This run uses the IHP SG13G2 PDK with a modified .lib file. The gates' delay, capacitance and power values were changed, so the results differ from those of the original IHP SG13G2. The other PDK files (.lef, .gds, wire RC) are unchanged.

--- src/rtl/adc_result_avg.sv ---
`default_nettype none
// ============================================================================
// Module      : adc_result_avg
// Description : Block averager for SAR conversion results (N = 1/4/16/64),
//               with rounded mean, block min/max and a valid/ready result port.
// Revision    : 1.0 - initial release
// ============================================================================
module adc_result_avg #(
    parameter int WIDTH = 8,
    parameter int ACC_W = 14
) (
    input  logic             clk,
    input  logic             rst_n,
    input  logic [WIDTH-1:0] in_result,
    input  logic             in_valid,
    input  logic             enable,
    input  logic             clear,
    input  logic [1:0]       avg_sel,
    input  logic             out_ready,
    output logic [WIDTH-1:0] avg_out,
    output logic [WIDTH-1:0] blk_min,
    output logic [WIDTH-1:0] blk_max,
    output logic             out_valid,
    output logic             overrun
);

    typedef enum logic [1:0] {
        S_IDLE  = 2'd0,
        S_ACCUM = 2'd1,
        S_DONE  = 2'd2
    } state_t;

    state_t           state_q, state_d;
    logic             in_valid_q;
    logic [2:0]       k_q, k_d;
    logic [6:0]       cnt_q, cnt_d;
    logic [ACC_W-1:0] acc_q, acc_d;
    logic [WIDTH-1:0] min_q, min_d;
    logic [WIDTH-1:0] max_q, max_d;
    logic [WIDTH-1:0] avg_q, avg_d;
    logic [WIDTH-1:0] bmin_q, bmin_d;
    logic [WIDTH-1:0] bmax_q, bmax_d;
    logic             out_valid_q, out_valid_d;
    logic             overrun_q, overrun_d;

    logic             w_accept;
    logic [6:0]       w_blk_len;
    logic [6:0]       w_cnt_inc;
    logic [ACC_W:0]   w_round;
    logic [ACC_W:0]   w_sum;
    logic [ACC_W:0]   w_shift;
    logic [WIDTH-1:0] w_avg;

    // A level-high in_valid yields exactly one sample on its rising edge.
    assign w_accept  = in_valid & ~in_valid_q & enable;
    assign w_blk_len = 7'd1 << k_q;
    assign w_cnt_inc = cnt_q + 7'd1;

    assign w_round = (k_q == 3'd0) ? '0 : ((ACC_W+1)'(1) << (k_q - 3'd1));
    assign w_sum   = {1'b0, acc_q} + w_round;
    assign w_shift = w_sum >> k_q;
    assign w_avg   = (|w_shift[ACC_W:WIDTH]) ? '1 : w_shift[WIDTH-1:0];

    always_comb begin
        state_d     = state_q;
        k_d         = k_q;
        cnt_d       = cnt_q;
        acc_d       = acc_q;
        min_d       = min_q;
        max_d       = max_q;
        avg_d       = avg_q;
        bmin_d      = bmin_q;
        bmax_d      = bmax_q;
        out_valid_d = out_valid_q & ~out_ready;
        overrun_d   = overrun_q;

        if (clear) begin
            // Result registers are deliberately left untouched by clear.
            state_d     = S_IDLE;
            acc_d       = '0;
            cnt_d       = '0;
            out_valid_d = 1'b0;
            overrun_d   = 1'b0;
        end else begin
            case (state_q)
                S_IDLE: begin
                    if (w_accept) begin
                        k_d     = {avg_sel, 1'b0};
                        acc_d   = ACC_W'(in_result);
                        min_d   = in_result;
                        max_d   = in_result;
                        cnt_d   = 7'd1;
                        state_d = (avg_sel == 2'd0) ? S_DONE : S_ACCUM;
                    end
                end
                S_ACCUM: begin
                    if (w_accept) begin
                        acc_d = acc_q + ACC_W'(in_result);
                        if (in_result < min_q) min_d = in_result;
                        if (in_result > max_q) max_d = in_result;
                        cnt_d = w_cnt_inc;
                        if (w_cnt_inc == w_blk_len) state_d = S_DONE;
                    end
                end
                S_DONE: begin
                    avg_d       = w_avg;
                    bmin_d      = min_q;
                    bmax_d      = max_q;
                    out_valid_d = 1'b1;
                    if (out_valid_q && !out_ready) overrun_d = 1'b1;
                    acc_d       = '0;
                    cnt_d       = '0;
                    state_d     = S_IDLE;
                end
                default: state_d = S_IDLE;
            endcase
        end
    end

    always_ff @(posedge clk or negedge rst_n) begin
        if (!rst_n) begin
            state_q     <= S_IDLE;
            in_valid_q  <= 1'b0;
            k_q         <= '0;
            cnt_q       <= '0;
            acc_q       <= '0;
            min_q       <= '0;
            max_q       <= '0;
            avg_q       <= '0;
            bmin_q      <= '0;
            bmax_q      <= '0;
            out_valid_q <= 1'b0;
            overrun_q   <= 1'b0;
        end else begin
            state_q     <= state_d;
            in_valid_q  <= in_valid;
            k_q         <= k_d;
            cnt_q       <= cnt_d;
            acc_q       <= acc_d;
            min_q       <= min_d;
            max_q       <= max_d;
            avg_q       <= avg_d;
            bmin_q      <= bmin_d;
            bmax_q      <= bmax_d;
            out_valid_q <= out_valid_d;
            overrun_q   <= overrun_d;
        end
    end

    assign avg_out   = avg_q;
    assign blk_min   = bmin_q;
    assign blk_max   = bmax_q;
    assign out_valid = out_valid_q;
    assign overrun   = overrun_q;

endmodule
`default_nettype wire

--- config.mk ---
export PLATFORM = ihp-sg13g2
export DESIGN_NAME = adc_result_avg
export DESIGN_NICKNAME = d
export VERILOG_FILES = /design/src/rtl/adc_result_avg.sv
export SDC_FILE = /design/constraint.sdc
export NUM_CORES = 1
export LEC_CHECK = 0
export BUFFER_PORTS_ARGS = -buffer_cell sg13g2_buf_2
export CAP_MARGIN = 10
export CORE_MARGIN = 25
export CORE_UTILIZATION = 26
export DETAILED_ROUTE_END_ITERATION = 16
export LIB_FILES = /design/modified/sg13g2_stdcell_typ_1p20V_25C.lib
export PLACE_DENSITY = 0.49
export SYNTH_ARGS = -nofsm -noshare
export SYNTH_HDL_FRONTEND = slang
export SYNTH_SLANG_ARGS = --single-unit
--- constraint.sdc ---
create_clock -name clk -period 3.2 [get_ports clk]
set_input_delay 0.48 -clock clk [delete_from_list [all_inputs] [get_ports clk]]
set_output_delay 0.48 -clock clk [all_outputs]
set_load 0.01 [all_outputs]
--- ihp-sg13g2_excerpts/config.mk ---
# From ihp-sg13g2/config.mk (excerpt)
# The design's config.mk overrides what is set with ?=.
export DONT_USE_CELLS += \
sg13g2_lgcp_1 \
sg13g2_sighold \
sg13g2_slgcp_1 \
sg13g2_dfrbp_2
export IO_PLACER_V ?= Metal2
export IO_PLACER_H ?= Metal3
export CORE_MARGIN ?= 17.5
export PLACE_DENSITY ?= 0.65
export MIN_ROUTING_LAYER    ?= Metal2
export MAX_ROUTING_LAYER    ?= Metal5
--- ihp-sg13g2_excerpts/tech.lef ---
# From ihp-sg13g2/lef/sg13g2_tech.lef (excerpt)
LAYER Metal2
  TYPE ROUTING ;
  DIRECTION VERTICAL ;
  PITCH 0.48 ;
  WIDTH 0.20 ;
END Metal2
LAYER Metal3
  TYPE ROUTING ;
  DIRECTION HORIZONTAL ;
  PITCH 0.42 ;
  WIDTH 0.20 ;
END Metal3
LAYER Metal4
  TYPE ROUTING ;
  DIRECTION VERTICAL ;
  PITCH 0.48 ;
  WIDTH 0.20 ;
END Metal4
LAYER Metal5
  TYPE ROUTING ;
  DIRECTION HORIZONTAL ;
  PITCH 0.42 ;
  WIDTH 0.20 ;
END Metal5
# From ihp-sg13g2/lef/sg13g2_stdcell.lef (excerpt)
SITE CoreSite
  CLASS CORE ;
  SIZE 0.48 BY 3.78 ;
END CoreSite
--- ihp-sg13g2_excerpts/setRC.tcl ---
# From ihp-sg13g2/setRC.tcl (excerpt)
# Resistance in kohm and capacitance in pF, per um of wire. Final timing uses extracted values instead.
set_layer_rc -layer Metal2 -resistance 2.53519E-03 -capacitance 1.69121E-04
set_layer_rc -layer Metal3 -resistance 1.54329E-03 -capacitance 1.82832E-04
set_layer_rc -layer Metal4 -resistance 6.31424E-04 -capacitance 1.66454E-04
set_layer_rc -layer Metal5 -resistance 6.84051E-04 -capacitance 8.57431E-05
set_wire_rc -signal -resistance 2.07259E-03 -capacitance 1.73072E-04
set_wire_rc -clock -resistance 2.48603E-03 -capacitance 1.44812E-04
--- ihp-sg13g2_excerpts/modified/cells.lib ---
/* Modified .lib (not the original IHP SG13G2 values) */
/* Excerpt of the modified library that the flow read. It holds, for a selection of cell families,
   the type with the most total area after synthesis of run 1. It also covers part of the worst
   setup path after layout of run 1. Delay tables are given for some arcs of that path, cut to the
   rows and columns near its slews and loads. Where several tables fit an arc's edges, the slowest
   sets its delay; tables that set no delay on this path are left out. Further tables are examples,
   with their first few index points only. Everything else is left out. */
/* /design/modified/sg13g2_stdcell_typ_1p20V_25C.lib (modified) */
library (sg13g2_stdcell_typ_1p20V_25C) {
  delay_model : table_lookup;
  capacitive_load_unit (1,pf);
  leakage_power_unit : "1pW";
  time_unit : "1ns";
  voltage_unit : "1V";
  nom_voltage : 1.2;
  power_lut_template (POWER_7x7ds1) {
    variable_1 : input_transition_time;
    variable_2 : total_output_net_capacitance;
  }
  lu_table_template (TIMING_DELAY_7x7ds1) {
    variable_1 : input_net_transition;
    variable_2 : total_output_net_capacitance;
  }
  power_lut_template (passive_POWER_7x1ds1) {
    variable_1 : input_transition_time;
  }
  cell (sg13g2_a21oi_1) {
    area : 9.072;
    cell_leakage_power : 98.4502;
    pin (Y) {
      direction : "output";
      function : "!((A1*A2)+B1)";
    }
    pin (A1) {
      direction : "input";
      capacitance : 0.0030742;
    }
    pin (A2) {
      direction : "input";
      capacitance : 0.00311048;
    }
    pin (B1) {
      direction : "input";
      capacitance : 0.00293586;
    }
  }
  cell (sg13g2_a221oi_1) {
    area : 14.5152;
    pin (Y) {
      direction : "output";
      function : "!((A1*A2)+(B1*B2)+C1)";
      timing () {
        related_pin : "B1";
        timing_sense : negative_unate;
        timing_type : combinational;
        when : "(A1 * !A2 * B2 * !C1)";
        cell_rise (TIMING_DELAY_7x7ds1) {
          index_1 ("0.0186, 0.0966, 0.174, 0.3294");
          index_2 ("0.001, 0.0234, 0.039");
          values ( \
            "0.101162, 0.314006, 0.459814", \
            "0.129431, 0.345507, 0.491948", \
            "0.150081, 0.373032, 0.519841", \
            "0.180134, 0.426417, 0.576237" \
          );
        }
      }
    }
    pin (A1) {
      direction : "input";
      capacitance : 0.00302588;
    }
    pin (A2) {
      direction : "input";
      capacitance : 0.00306252;
    }
    pin (B1) {
      direction : "input";
      capacitance : 0.00298302;
    }
    pin (B2) {
      direction : "input";
      capacitance : 0.003081;
    }
    pin (C1) {
      direction : "input";
      capacitance : 0.00291302;
    }
  }
  cell (sg13g2_and2_1) {
    area : 9.072;
    cell_leakage_power : 121.097;
    pin (X) {
      direction : "output";
      function : "(A*B)";
    }
    pin (A) {
      direction : "input";
      capacitance : 0.00315277;
    }
    pin (B) {
      direction : "input";
      capacitance : 0.00314479;
    }
  }
  cell (sg13g2_and3_1) {
    area : 12.7008;
    pin (X) {
      direction : "output";
      function : "(A*B*C)";
      timing () {
        related_pin : "C";
        timing_sense : positive_unate;
        timing_type : combinational;
        cell_fall (TIMING_DELAY_7x7ds1) {
          index_1 ("0.0966, 0.174");
          index_2 ("0.001, 0.0234");
          values ( \
            "0.0839264, 0.13026", \
            "0.104264, 0.151669" \
          );
        }
      }
    }
    pin (A) {
      direction : "input";
      capacitance : 0.00314429;
    }
    pin (B) {
      direction : "input";
      capacitance : 0.00311787;
    }
    pin (C) {
      direction : "input";
      capacitance : 0.00312788;
    }
  }
  cell (sg13g2_buf_1) {
    area : 7.2576;
    cell_leakage_power : 131.277;
    pin (X) {
      direction : "output";
      function : "A";
      timing () {
        related_pin : "A";
        timing_sense : positive_unate;
        timing_type : combinational;
        cell_fall (TIMING_DELAY_7x7ds1) {
          index_1 ("0.0186, 0.0966");
          index_2 ("0.0234, 0.039");
          values ( \
            "0.105733, 0.139919", \
            "0.139293, 0.173543" \
          );
        }
      }
    }
    pin (A) {
      direction : "input";
      capacitance : 0.00303294;
    }
  }
  cell (sg13g2_dfrbpq_1) {
    area : 48.9888;
    cell_leakage_power : 474.78;
    pin (Q) {
      direction : "output";
      function : "IQ";
      timing () {
        related_pin : "CLK";
        timing_sense : non_unate;
        timing_type : rising_edge;
        cell_rise (TIMING_DELAY_7x7ds1) {
          index_1 ("0.0186, 0.0966, 0.174");
          index_2 ("0.001, 0.0234, 0.039");
          values ( \
            "0.134428, 0.190538, 0.22779", \
            "0.166739, 0.223344, 0.260695", \
            "0.188815, 0.245315, 0.282657" \
          );
        }
      }
    }
    pin (CLK) {
      direction : "input";
      capacitance : 0.00337901;
      internal_power () {
        rise_power (passive_POWER_7x1ds1) {
          index_1 ("0.0186, 0.0966");
          values ( \
            "0.0100526, 0.00970106" \
          );
        }
      }
    }
    pin (D) {
      direction : "input";
      capacitance : 0.00173194;
    }
    pin (RESET_B) {
      direction : "input";
      capacitance : 0.00620573;
    }
    ff (IQ,IQN) {
      clear : "RESET_B'";
      clocked_on : "CLK";
      next_state : "D";
    }
  }
  cell (sg13g2_inv_1) {
    area : 5.4432;
    cell_leakage_power : 92.6147;
    pin (Y) {
      direction : "output";
      function : "!(A)";
      timing () {
        related_pin : "A";
        timing_sense : negative_unate;
        timing_type : combinational;
        cell_rise (TIMING_DELAY_7x7ds1) {
          index_1 ("0.0186, 0.0966, 0.174");
          index_2 ("0.001, 0.0234");
          values ( \
            "0.0215929, 0.0891417", \
            "0.0418251, 0.133748", \
            "0.0519323, 0.169082" \
          );
        }
      }
    }
    pin (A) {
      direction : "input";
      capacitance : 0.00321154;
    }
  }
  cell (sg13g2_mux2_1) {
    area : 18.144;
    cell_leakage_power : 246.339;
    pin (X) {
      direction : "output";
      function : "(!S*A0)+(S*A1)";
      timing () {
        related_pin : "A0";
        timing_sense : positive_unate;
        timing_type : combinational;
        cell_rise (TIMING_DELAY_7x7ds1) {
          index_1 ("0.0186, 0.0966, 0.174");
          index_2 ("0.001, 0.0234, 0.039");
          values ( \
            "0.0505456, 0.0957274, 0.124127", \
            "0.0732667, 0.118661, 0.147123", \
            "0.0887282, 0.134694, 0.163247" \
          );
        }
      }
      internal_power () {
        related_pin : "S";
        rise_power (POWER_7x7ds1) {
          index_1 ("0.0186, 0.0966");
          index_2 ("0.001, 0.0234");
          values ( \
            "0.00962138, 0.0100248", \
            "0.00952456, 0.00990753" \
          );
        }
      }
    }
    pin (A0) {
      direction : "input";
      capacitance : 0.00339227;
    }
    pin (A1) {
      direction : "input";
      capacitance : 0.00351922;
    }
    pin (S) {
      direction : "input";
      capacitance : 0.00616138;
    }
  }
  cell (sg13g2_nand2_1) {
    area : 7.2576;
    cell_leakage_power : 60.1217;
    pin (Y) {
      direction : "output";
      function : "!(A*B)";
      timing () {
        related_pin : "A";
        timing_sense : negative_unate;
        timing_type : combinational;
        cell_rise (TIMING_DELAY_7x7ds1) {
          index_1 ("0.0186, 0.0966");
          index_2 ("0.001, 0.0234");
          values ( \
            "0.0220365, 0.0842545", \
            "0.0423944, 0.125628" \
          );
        }
      }
    }
    pin (A) {
      direction : "input";
      capacitance : 0.00357855;
    }
    pin (B) {
      direction : "input";
      capacitance : 0.00369287;
    }
  }
  cell (sg13g2_nor2_1) {
    area : 7.2576;
    cell_leakage_power : 88.7281;
    pin (Y) {
      direction : "output";
      function : "!(A+B)";
    }
    pin (A) {
      direction : "input";
      capacitance : 0.00440899;
    }
    pin (B) {
      direction : "input";
      capacitance : 0.00423264;
    }
  }
  cell (sg13g2_nor3_2) {
    area : 16.3296;
    pin (Y) {
      direction : "output";
      function : "!(A+B+C)";
      timing () {
        related_pin : "B";
        timing_sense : negative_unate;
        timing_type : combinational;
        cell_fall (TIMING_DELAY_7x7ds1) {
          index_1 ("0.3294, 0.6408");
          index_2 ("0.001, 0.0468");
          values ( \
            "0.091721, 0.2244", \
            "0.119071, 0.306738" \
          );
        }
      }
    }
    pin (A) {
      direction : "input";
      capacitance : 0.00835155;
    }
    pin (B) {
      direction : "input";
      capacitance : 0.00834011;
    }
    pin (C) {
      direction : "input";
      capacitance : 0.00807918;
    }
  }
  cell (sg13g2_o21ai_1) {
    area : 9.072;
    cell_leakage_power : 172.23;
    pin (Y) {
      direction : "output";
      function : "!((A1+A2)*B1)";
      timing () {
        related_pin : "A2";
        timing_sense : negative_unate;
        timing_type : combinational;
        cell_fall (TIMING_DELAY_7x7ds1) {
          index_1 ("0.174, 0.3294, 0.6408");
          index_2 ("0.001, 0.0234");
          values ( \
            "0.0504318, 0.132427", \
            "0.0605022, 0.16362", \
            "0.0709564, 0.210669" \
          );
        }
      }
      internal_power () {
        related_pin : "B1";
        rise_power (POWER_7x7ds1) {
          index_1 ("0.0186, 0.0966, 0.174");
          index_2 ("0.001, 0.0234");
          values ( \
            "0.00231303, 0.00301445", \
            "0.00210356, 0.00269209", \
            "0.00230607, 0.00249452" \
          );
        }
      }
    }
    pin (A1) {
      direction : "input";
      capacitance : 0.00505732;
    }
    pin (A2) {
      direction : "input";
      capacitance : 0.0050109;
    }
    pin (B1) {
      direction : "input";
      capacitance : 0.00481445;
    }
  }
  cell (sg13g2_or3_1) {
    area : 12.7008;
    cell_leakage_power : 146.308;
    pin (X) {
      direction : "output";
      function : "(A+B+C)";
    }
    pin (A) {
      direction : "input";
      capacitance : 0.00347627;
    }
    pin (B) {
      direction : "input";
      capacitance : 0.00338702;
    }
    pin (C) {
      direction : "input";
      capacitance : 0.00322013;
    }
  }
  cell (sg13g2_or3_2) {
    area : 14.5152;
    pin (X) {
      direction : "output";
      function : "(A+B+C)";
      timing () {
        related_pin : "C";
        timing_sense : positive_unate;
        timing_type : combinational;
        cell_rise (TIMING_DELAY_7x7ds1) {
          index_1 ("0.3294, 0.6408, 1.263");
          index_2 ("0.001, 0.0468");
          values ( \
            "0.170599, 0.249453", \
            "0.224841, 0.314106", \
            "0.299244, 0.405872" \
          );
        }
      }
    }
    pin (A) {
      direction : "input";
      capacitance : 0.00346482;
    }
    pin (B) {
      direction : "input";
      capacitance : 0.00337886;
    }
    pin (C) {
      direction : "input";
      capacitance : 0.00321159;
    }
  }
  cell (sg13g2_xnor2_1) {
    area : 14.5152;
    cell_leakage_power : 282.412;
    pin (Y) {
      direction : "output";
      function : "!(A^B)";
      timing () {
        related_pin : "A";
        timing_sense : non_unate;
        timing_type : combinational;
        cell_rise (TIMING_DELAY_7x7ds1) {
          index_1 ("0.0186, 0.0966");
          index_2 ("0.001, 0.0234");
          values ( \
            "0.0549401, 0.188279", \
            "0.0827572, 0.220769" \
          );
        }
      }
    }
    pin (A) {
      direction : "input";
      capacitance : 0.00787051;
    }
    pin (B) {
      direction : "input";
      capacitance : 0.00712363;
    }
  }
}
The following results are with the modified .lib, not the original.
======== Cells and area after synthesis of run 1, for the excerpt's cell types ========
cells by type
  cell                           number  area of all instances (µm²)
  dfrbpq_1                       68      3331.2
  o21ai_1                        63      571.5
  mux2_1                         24      435.5
  nand2_1                        49      355.6
  a21oi_1                        34      308.4
  a221oi_1                       16      232.2
  nor2_1                         32      232.2
  xnor2_1                        12      174.2
  inv_1                          25      136.1
  buf_1                          18      130.6
  and2_1                         14      127.0
  nor3_2                         4       65.3
  or3_1                          4       50.8
  or3_2                          3       43.5
  and3_1                         3       38.1
  types not in the excerpt (23)  148     1648.8
  total                          517     7881.3

======== Cell delays on the worst setup path of the routed design of run 1 ========
Loads are pin plus wire capacitance. Wire resistance can move a delay away from a plain table lookup.
start of the path
  kind .................................... input -> register
  arrival at the input port ............... 0.4800 ns
arcs
  cell      pins     transitions   input wire delay (ns)  input transition (ns)  fanout  load capacitance (pF)  arc delay (ns)  arrival at the output (ns)
  buf_2     A -> X   fall -> fall  0.0001                 0.0002                 2       0.0079                 0.0605          0.5406
  buf_1     A -> X   fall -> fall  0.0001                 0.0240                 8       0.0357                 0.1348          0.6754
  and3_1    C -> X   fall -> fall  0.0002                 0.1132                 2       0.0077                 0.1022          0.7779
  a221oi_1  C1 -> Y  fall -> rise  0.0000                 0.0285                 2       0.0135                 0.1677          0.9456
  o21ai_1   A2 -> Y  rise -> fall  0.0002                 0.2441                 4       0.0189                 0.1281          1.0739
  a221oi_1  B1 -> Y  fall -> rise  0.0002                 0.0995                 5       0.0294                 0.4030          1.4771
  nor3_2    B -> Y   rise -> fall  0.0003                 0.4435                 1       0.0042                 0.1124          1.5898
  a221oi_1  A1 -> Y  fall -> rise  0.0000                 0.0850                 4       0.0246                 0.3645          1.9544
  or3_2     C -> X   rise -> rise  0.0001                 0.3814                 1       0.0042                 0.1853          2.1398
  a21oi_1   A2 -> Y  rise -> fall  0.0000                 0.0380                 1       0.0023                 0.0599          2.1997
end of the path
  arrival ................................. 2.1997 ns
  required time ........................... 3.4274 ns
  path slack .............................. 1.2277 ns

The following results are with the modified .lib, not the original.
==> results of run 1 <==
[worst reg2reg max path: cells and delay by family (launching register included)]
kind | cells | stage delay, ns
simple gates | 2 | 0.30
flops | 1 | 0.20
compound gates | 6 | 1.33
[layer usage]
| layer | routed length (um) | up-vias | track usage (%) |
|---|---|---|---|
| Metal5 | 0 | - | 0 |
| Metal4 | 221 | 0 | 0 |
| Metal3 | 7700 | 60 | 7.58 |
| Metal2 | 8850 | 1770 | 10.9 |
| Metal1 | - | 1975 | - |
[power groups by stage]
stage | Clock (uW) | Sequential (uW) | Combinational, uW
final | 1540 | 1300 | 456
after global placement | 0 | 1310 | 461
after detailed placement | 0 | 1310 | 462
after CTS | 1560 | 1300 | 464
after floorplan | 0 | 1300 | 315
after global routing | 1600 | 1320 | 504
[cells by family after synthesis]
kind of cell           synth area share [%]
AO/OA/AOI/OAI                          17.9
multiplexers                           6.52
flip-flops                             42.3
AND/OR/NAND/NOR                        22.2
XOR/XNOR                               3.32
buffers and inverters                  7.85
[cells in the mapped netlist (14+ instances only)]
cell type and n:
nand2b_1 18, mux2_1 24, and2_1 14, a21oi_1 34, dfrbpq_1 68, inv_1 25
nand2_1 49, nor3_1 18, buf_2 14, nor2_1 32, a221oi_1 16, o21ai_1 63
nand3_1 16, buf_1 18
[state kept, by name, indices dropped and copies added (netlist names)]
| signal | cells |
|---|---|
| in_valid_q | 1 |
| blk_max | 8 |
| min_q | 8 |
| blk_min | 8 |
| cnt_q | 7 |
| k_q | 2 |
| acc_q | 14 |
| max_q | 8 |
| avg_out | 8 |
| out_valid | 1 |
| state_q | 2 |
| overrun | 1 |
[stage by stage]
step | instances | total power, uW
floorplan | 517 | 1610
global placement | 554 | 1770
detailed placement | 554 | 1770
CTS | 583 | 3320
global route | 583 | 3420
finish | 583 | 3290
[path summary, 6_finish.rpt]
check | slack [ns] | to
max | 1.23 | acc_q[12]
min | 0.23 | in_valid_q
max reg2reg | 1.26 | acc_q[12]
min reg2reg | 0.25 | blk_max[0]
max in group asynchronous | 2.15 | k_q[2]
min in group asynchronous | 0.41 | in_valid_q
[area by class of cell]
type	instances	area [sq um]	share of cell area [%]
clock buffers	29	858	9.61
multi-input cells	378	3930	44.0
flip-flops and latches	68	3330	37.3
repair buffers	81	662	7.41
inverters	27	151	1.69
[placed cells by master, fill, tap and decap left out, types with 5 or more instances in the layout]
| cell type | Yosys | routed |
|---|---|---|
| a21o_1 | 11 | 11 |
| a21oi_1 | 34 | 34 |
| a221oi_1 | 16 | 16 |
| a22oi_1 | 13 | 13 |
| and2_1 | 14 | 14 |
| buf_1 | 18 | 40 |
| buf_16 | 0 | 16 |
| buf_2 | 14 | 53 |
| dfrbpq_1 | 68 | 68 |
| inv_1 | 25 | 25 |
| mux2_1 | 24 | 24 |
| nand2_1 | 49 | 49 |
| nand2b_1 | 18 | 18 |
| nand3_1 | 16 | 16 |
| nand3b_1 | 5 | 5 |
| nand4_1 | 5 | 5 |
| nor2_1 | 32 | 32 |
| nor2b_1 | 13 | 13 |
| nor3_1 | 18 | 18 |
| o21ai_1 | 63 | 63 |
| xnor2_1 | 12 | 12 |
| xor2_1 | 6 | 6 |
==> impl_metrics.csv, run 1 <==
group,metric,value,unit
status,status,"finished with violations",
status,violations,"fanout limit",
cells_and_area,layout-drive-gt1-share,14.8,%
power_and_ir_drop,peakVddDrop,6460,uV
sta,fin_crit_sh,61.6,%
detailed_routing,avgViaCountPerCell,6.53,
global_routing,grt_pass1_vias,3936,
yosys,synth_top_area_share,42.3,%
clock_tree,insertion_delay,0.34,ns
yosys,ys_types,38,
hold_path,min-delay-start,"in_valid",
global_routing,antenna_found_initial,0,
power_and_ir_drop,power_frac_clock,46.7,%
yosys,netlist_instances,517,
critical_path,startpoint_type,"input pin",
job,drv_cap,0,
global_routing,grt_overflow,0,
clock_tree,hold_buffers,0,
die,die_x,224,um
sta,tightest_slew,0.444,ns
sta,hold-worst-slack,0.234,ns
global_routing,grt_pass1_wl,26.2,mm
die,placeableCoreArea,0.0295,sq mm
clock_tree,cts.path.max_buffers,2,
sta,skew,0.0148,ns
yosys,ys_seq_area_share,42.3,%
die,die_h,224,um
critical_path,worst_r2r_path_depth,8,
die,die_area,0.0502,sq mm
critical_path,crit_top_cell,"a221oi_1",
critical_path,crit_path_start,"in_result[0]",
cells_and_area,nFillCells,1988,
yosys,synth.net_count,533,
clock_tree,cts_tree,"done",
power_and_ir_drop,switching_share,21.0,%
clock_tree,cts_sinks,68,
detailed_routing,drt_wl_total,16.8,mm
yosys,ys.flop_type,"dfrbpq_1",
sta,slew_headroom,82.3,%
placement,hpwl,13.1,mm
critical_path,end_kind,"flip-flop",
detailed_routing,drt_iter0_drc,195,
die,nWellTaps,0,
critical_path,path_delay_family,"compound AO/OA/AOI/OAI gates",
clock_tree,cts_root_buf,"buf_8",
sta,min_period,1.97,ns
yosys,yosys_warnings,1,
sta,setup_ws,1.23,ns
detailed_routing,drtAntennaViolNets,0,
placement,pre_cts_ws,0.898,ns
yosys,ys_ff_latch,68,
clock_tree,postCtsSetupBuffers,0,
critical_path,cpPeakStageDelay,0.40,ns
detailed_routing,wl_per_cell,28.8,um
power_and_ir_drop,powerDensity,368,mW/mm^2
global_routing,gr-usage-all-layers,4.54,%
detailed_routing,num_vias,3805,
cells_and_area,fin_nets,589,
detailed_routing,dr.pass1.iters,4,
sta,max_freq,0.507,GHz
critical_path,cpMaxStageDelayCell,"a221oi_1",
critical_path,cp_num_buf_inv,2,
cells_and_area,n_antenna_cell,0,
clock_tree,post_cts_resized,0,
critical_path,crit_arrival,2.20,ns
sta,slew_violations,0,
cells_and_area,stdcell_area,0.00893,sq mm
die,rows,45,
sta,setup_viol,0,
sta,drv_fanout,1,
yosys,synth_area,0.00788,sq mm
hold_path,hold_class,"input pin to flip-flop",
sta,finalHoldViolations,0,
sta,fin_setup_tns,0,ns
yosys,synth_area_leaders,"dfrbpq_1, o21ai_1, mux2_1",
yosys,syn_area_per_cell,15.2,sq um
cells_and_area,post-route-util,30.3,%
power_and_ir_drop,power.switching,691,uW
detailed_routing,drcViolationCount,0,
critical_path,cp_num_cells,10,
critical_path,worst-setup-path-type,"input pin to flip-flop",
yosys,yosysTopAreaCell,"dfrbpq_1",
critical_path,crit_path_max_fanout,8,
power_and_ir_drop,p_comb_share,13.9,%
critical_path,rr_startpoint,"acc_q[0]",
placement,gp_congestion,0.472,
critical_path,crit_chain,"buf_2 > buf_1 > and3_1 > a221oi_1 > o21ai_1 > a221oi_1 > nor3_2 > a221oi_1 > or3_2 > a21oi_1",
cells_and_area,synthToLayoutAreaGrowth,13.4,%
power_and_ir_drop,seqPwrFrac,39.4,%
power_and_ir_drop,p_int,2600,uW
die,start_util,26.7,%
global_routing,grt_max_degree,17,
placement,place_area,0.00808,sq mm
critical_path,cp.required,3.43,ns
power_and_ir_drop,p_leak,1.46,uW
clock_tree,cts_buffers,17,
placement,port_buffers,41,
sta,rsz0062_at_grt,"false",
hold_path,whs_path_depth,1,
die,ios,42,
clock_tree,clk_pin_slew_worst_paths,0.03,ns
clock_tree,h-tree-depth,4,
Note: power is estimated with default switching activity, not from simulation.
==> run 2: changes to the inputs <==
--- a/config.mk
+++ b/config.mk
@@ -11,7 +11,7 @@
 export CORE_UTILIZATION = 26
 export DETAILED_ROUTE_END_ITERATION = 16
 export LIB_FILES = /design/modified/sg13g2_stdcell_typ_1p20V_25C.lib
-export PLACE_DENSITY = 0.49
+export PLACE_DENSITY = 0.51
 export SYNTH_ARGS = -nofsm -noshare
 export SYNTH_HDL_FRONTEND = slang
 export SYNTH_SLANG_ARGS = --single-unit
==> constraint.sdc (replaced) <==
create_clock -name clk -period 1.78 [get_ports clk]
set_input_delay 0.267 -clock clk [delete_from_list [all_inputs] [get_ports clk]]
set_output_delay 0.267 -clock clk [all_outputs]
set_load 0.01 [all_outputs]
The following results are with the modified .lib, not the original.
==> impl_metrics.csv, run 2 (synthesized netlist as in run 1, its figures left out) <==
group,metric,value,unit
status,status,"finished with violations",
status,violations,"fanout limit",
detailed_routing,drt_wl_total,16.3,mm
sta,slew_headroom,85.9,%
cells_and_area,fin_nets,604,
cells_and_area,regMostFlops,"acc_q",
critical_path,cp.required,2.01,ns
sta,max_freq,0.612,GHz
critical_path,crit_top_cell,"buf_2",
die,die_area,0.0502,sq mm
detailed_routing,num_vias,3829,
placement,hpwl,12.9,mm
sta,tightest_slew,0.354,ns
clock_tree,cts_tree,"done",
cells_and_area,stdcell_area,0.00908,sq mm
clock_tree,cts.path.max_buffers,2,
power_and_ir_drop,powerDensity,652,mW/mm^2
placement,pre_cts_ws,-0.000137,ns
die,rows,45,
cells_and_area,layout_common_cells,"dfrbpq_1, o21ai_1, buf_2",
clock_tree,cts_sinks,68,
critical_path,cpMaxStageDelayCell,"dlygate4sd3_1",
detailed_routing,drt_iter0_drc,174,
global_routing,grt_pass1_wl,25.4,mm
global_routing,gr-usage-all-layers,4.37,%
cells_and_area,layout-drive-gt1-share,15.9,%
clock_tree,insertion_delay,0.34,ns
critical_path,cpPeakStageDelay,0.34,ns
critical_path,crit_path_max_fanout,4,
hold_path,hold_class,"input pin to flip-flop",
die,die_h,224,um
critical_path,crit_chain,"dlygate4sd3_1 > buf_2 > nand3b_1 > buf_1 > nor2_1 > nor3_2 > nor3_1 > a221oi_1 > buf_2 > or3_2 > a21oi_1",
detailed_routing,drcViolationCount,0,
sta,skew,0.0107,ns
detailed_routing,wl_per_cell,27.3,um
global_routing,grt_max_degree,17,
global_routing,grt_pass1_vias,3905,
global_routing,grt_overflow,0,
die,nWellTaps,0,
clock_tree,cts_root_buf,"buf_8",
cells_and_area,mostFrequentLayoutCell,"dfrbpq_1",
critical_path,startpoint_type,"input pin",
detailed_routing,avgViaCountPerCell,6.40,
clock_tree,clk_pin_slew_worst_paths,0.03,ns
critical_path,end_kind,"flip-flop",
power_and_ir_drop,peakVddDrop,9170,uV
detailed_routing,drtAntennaViolNets,0,
placement,port_buffers,41,
power_and_ir_drop,finalPower,5920,uW
critical_path,worst-setup-path-type,"input pin to flip-flop",
sta,finalHoldViolations,0,
sta,rsz0062_at_grt,"false",
critical_path,crit_arrival,1.86,ns
power_and_ir_drop,p_leak,1.46,uW
sta,slew_violations,0,
clock_tree,cts_buffers,17,
sta,min_period,1.63,ns
cells_and_area,post-route-util,30.8,%
detailed_routing,metal3WireLength,7.48,mm
cells_and_area,largest_reg_flops,14,
sta,setup_viol,0,
critical_path,path_delay_family,"simple AND/OR/NAND/NOR gates",
critical_path,cp_num_buf_inv,4,
die,placeableCoreArea,0.0295,sq mm
cells_and_area,nFillCells,1966,
detailed_routing,metal4_length,268,um
global_routing,antenna_found_initial,0,
placement,gp_congestion,0.471,
die,die_x,224,um
sta,fin_crit_sh,91.8,%
detailed_routing,dr.pass1.iters,4,
die,ios,42,
sta,setup_ws,0.145,ns
job,drv_cap,0,
detailed_routing,wl_metal2,8.58,mm
die,start_util,26.7,%
cells_and_area,n_antenna_cell,0,
cells_and_area,synthToLayoutAreaGrowth,15.2,%
sta,drv_fanout,1,
clock_tree,h-tree-depth,4,
placement,place_area,0.00819,sq mm
sta,hold-worst-slack,0.0997,ns
==> run 2: stage by stage <==
stage / setup TNS, ns / cells
3_5_place_dp: -0.000137 / 567
2_1_floorplan: 0 / 517
3_3_place_gp: 0 / 567
5_1_grt: 0 / 598
6_report: 0 / 598
4_1_cts: 0 / 597
==> run 2: metal layers <==
| metal | track usage [%] | part of all wire, % |
|---|---|---|
| Metal2 | 10.6 | 53 |
| Metal3 | 7.25 | 46 |
| Metal4 | 0 | 1.6 |
| Metal5 | 0 | 0 |
==> run 2: worst paths after layout <==
path                       startpoint    endpoint  slack (ns)  cells past startpoint
setup / recovery             in_valid   acc_q[12]        0.15                     11
hold / removal             avg_sel[0]      k_q[1]         0.1                      3
setup reg to reg             acc_q[4]  avg_out[1]        0.15                      8
min in group asynchronous       rst_n  in_valid_q        0.17                      1
max in group asynchronous       rst_n  avg_out[6]        1.09                      3
hold reg to reg            blk_max[2]  blk_max[2]        0.25                      2
==> run 2: what timing repair did <==
action	in CTS	in global routing
setup buffers	0	1
hold endpoints to repair	1	0
endpoints found under the setup margin	0	2
gates resized for setup	0	1
hold buffers	1	0
==> run 2: cell type report <==
| type | count | area, sq um | share of cell area, % |
|---|---|---|---|
| flip-flops and latches | 68 | 3330 | 36.7 |
| multi-input cells | 378 | 3930 | 43.3 |
| clock buffers | 29 | 858 | 9.45 |
| inverters | 27 | 151 | 1.66 |
| repair buffers | 96 | 807 | 8.89 |
==> run 2: where the power goes <==
part           switching (uW)  internal, uW
combinational             405           423
sequential                148          2190
clock                     688          2060
==> run 2: tightest hold or removal path: cells and delay by family <==
family | cells | cell delay (ns)
compound gates | 1 | 0.03
buf+inv | 1 | 0.07
simple gates | 1 | 0.04
==> run 3: changes to the inputs <==
--- a/config.mk
+++ b/config.mk
@@ -11,7 +11,7 @@
 export CORE_UTILIZATION = 26
 export DETAILED_ROUTE_END_ITERATION = 16
 export LIB_FILES = /design/modified/sg13g2_stdcell_typ_1p20V_25C.lib
-export PLACE_DENSITY = 0.51
+export PLACE_DENSITY = 0.47
 export SYNTH_ARGS = -nofsm -noshare
 export SYNTH_HDL_FRONTEND = slang
 export SYNTH_SLANG_ARGS = --single-unit
The following results are with the modified .lib, not the original.
==> impl_metrics.csv, run 3 (synthesized netlist as in run 1, its figures left out) <==
group,metric,value,unit
status,status,"finished with violations",
status,violations,"fanout limit",
critical_path,reg2reg_to,"acc_q[12]",
cells_and_area,regMostFlops,"acc_q",
global_routing,grt_max_degree,17,
cells_and_area,instances_no_fill,601,
clock_tree,cts_root_buf,"buf_8",
global_routing,top_usage_layer,"Metal2",
cells_and_area,seqCellArea,0.00333,sq mm
sta,setup_viol,0,
clock_tree,cts_sinks,68,
clock_tree,insertion_delay,0.34,ns
cells_and_area,n_antenna_cell,0,
global_routing,grt_pass1_wl,27.1,mm
sta,fin_crit_sh,91.4,%
power_and_ir_drop,seqPwrFrac,39.4,%
cells_and_area,synthToLayoutAreaGrowth,15.6,%
clock_tree,cts.path.max_buffers,2,
critical_path,worst_r2r_path_depth,10,
power_and_ir_drop,p_comb_share,14.0,%
critical_path,crit_path_end,"acc_q[12]",
critical_path,crit_top_cell,"a221oi_1",
detailed_routing,wl_per_cell,28.3,um
cells_and_area,mostFrequentLayoutCell,"dfrbpq_1",
placement,pre_cts_ws,-0.0231,ns
die,nWellTaps,0,
critical_path,crit_path_max_fanout,6,
critical_path,startpoint_type,"flip-flop",
critical_path,crit_chain,"a21o_1 > a221oi_1 > o21ai_1 > a221oi_1 > buf_2 > nor3_2 > a221oi_1 > buf_1 > or3_2 > a21oi_1",
die,die_h,224,um
critical_path,crit_path_start,"acc_q[0]",
sta,drv_fanout,1,
critical_path,cp_num_buf_inv,2,
cells_and_area,largest_reg_flops,14,
cells_and_area,layout-drive-gt1-share,15.8,%
sta,finalHoldViolations,0,
critical_path,path_delay_family,"compound AO/OA/AOI/OAI gates",
sta,max_freq,0.615,GHz
critical_path,crit_arrival,1.85,ns
power_and_ir_drop,switching_share,21.2,%
detailed_routing,drtAntennaViolNets,0,
cells_and_area,layout_common_cells,"dfrbpq_1, o21ai_1, buf_2",
detailed_routing,dr.pass1.iters,4,
die,ios,42,
critical_path,cpMaxStageDelayCell,"a221oi_1",
sta,min_period,1.63,ns
global_routing,grtUsagemetal3,7.43,%
critical_path,rr_startpoint,"acc_q[0]",
power_and_ir_drop,p_leak,1.46,uW
sta,slew_headroom,84.0,%
global_routing,grt_pass1_vias,4045,
hold_path,hold_class,"input pin to flip-flop",
power_and_ir_drop,powerDensity,651,mW/mm^2
clock_tree,cts_buffers,17,
critical_path,cp.required,2.01,ns
sta,rsz0062_at_grt,"false",
placement,dp_cells,570,
die,rows,45,
die,start_util,26.7,%
power_and_ir_drop,power_frac_clock,46.6,%
placement,gp_congestion,0.475,
sta,fin_setup_tns,0,ns
sta,tightest_slew,0.400,ns
die,die_area,0.0502,sq mm
global_routing,gr-usage-all-layers,4.66,%
detailed_routing,drt_wl_total,17.0,mm
critical_path,cpPeakStageDelay,0.22,ns
clock_tree,post_cts_resized,0,
cells_and_area,fin_nets,607,
die,placeableCoreArea,0.0295,sq mm
sta,skew,0.0171,ns
critical_path,cp_num_cells,10,
detailed_routing,num_vias,3840,
placement,hpwl,13.3,mm
cells_and_area,multi_input_area,0.00393,sq mm
global_routing,use_metal4,0.0515,%
critical_path,r2r_setup_slack,0.15,ns
power_and_ir_drop,p_int,4680,uW
critical_path,worst-setup-path-type,"flip-flop to flip-flop",
clock_tree,h-tree-depth,4,
sta,hold-worst-slack,0.0964,ns
clock_tree,cts_tree,"done",
power_and_ir_drop,peakVddDrop,17500,uV
placement,port_buffers,41,
global_routing,antenna_found_initial,0,
cells_and_area,nFillCells,1954,
job,drv_cap,0,
detailed_routing,drt_iter0_drc,188,
clock_tree,clk_pin_slew_worst_paths,0.03,ns
power_and_ir_drop,power.switching,1260,uW
global_routing,grtUsagemetal2,11.6,%
sta,setup_ws,0.154,ns
sta,slew_violations,0,
die,die_x,224,um
global_routing,grt_overflow,0,
detailed_routing,drcViolationCount,0,
critical_path,end_kind,"flip-flop",
detailed_routing,avgViaCountPerCell,6.39,
-- run 3: cell count changes in the layout (fill, tap and decap cells not counted), sizes merged --
cell,previous run,this run
buf,124,127
-- run 3: final cells by class --
cell class,count,area share [%]
flip-flops and latches,68,36.6
multi-input cells,378,43.2
repair buffers,99,9.22
inverters,27,1.65
clock buffers,29,9.42
-- run 3: timing repair --
| action | in CTS | in global routing |
|---|---|---|
| endpoints found under the setup margin | 0 | 2 |
| setup buffers | 0 | 1 |
| hold endpoints to repair | 0 | 1 |
| hold buffers | 0 | 1 |
-- run 3: power groups by stage --
stage | combinational, uW | clock (uW) | sequential, uW
3_5_place_dp | 833 | 0 | 2360
4_1_cts | 838 | 2800 | 2350
6_report | 828 | 2770 | 2340
3_3_place_gp | 826 | 0 | 2360
5_1_grt | 910 | 2880 | 2370
2_1_floorplan | 567 | 0 | 2330
-- run 3: per-stage QoR --
step / total power (uW) / area, sq um / util (%)
after floorplan: 2900 / 7880 / -
after global placement: 3180 / 8220 / 27.9
after detailed placement: 3190 / 8220 / 27.9
after CTS: 5990 / 9080 / 30.8
after global routing: 6160 / 9110 / 30.9
final: 5930 / 9110 / 30.9
-- run 3: worst min-delay path by stage --
| stage | depth (start not counted) | endpoint | start |
|---|---|---|---|
| 2_1_floorplan | 1 | max_q[1] | max_q[1] |
| 3_3_place_gp | 2 | blk_max[2] | blk_max[2] |
| 3_5_place_dp | 2 | blk_max[2] | blk_max[2] |
| 4_1_cts | 1 | in_valid_q | in_valid |
| 5_1_grt | 3 | out_valid | out_ready |
| 6_report | 3 | k_q[1] | avg_sel[0] |
-- run 3: tightest hold or removal path, cell delays in order --
cell and delay [ns]:
buf_2 0.06, nand2_1 0.04, o21ai_1 0.03
-- run 3: per-layer routing --
layer / wire length (um) / up-vias
Metal2: 9210 / 1764
Metal5: 0 / -
Metal4: 289 / 0
Metal3: 7530 / 60
Metal1: - / 2016
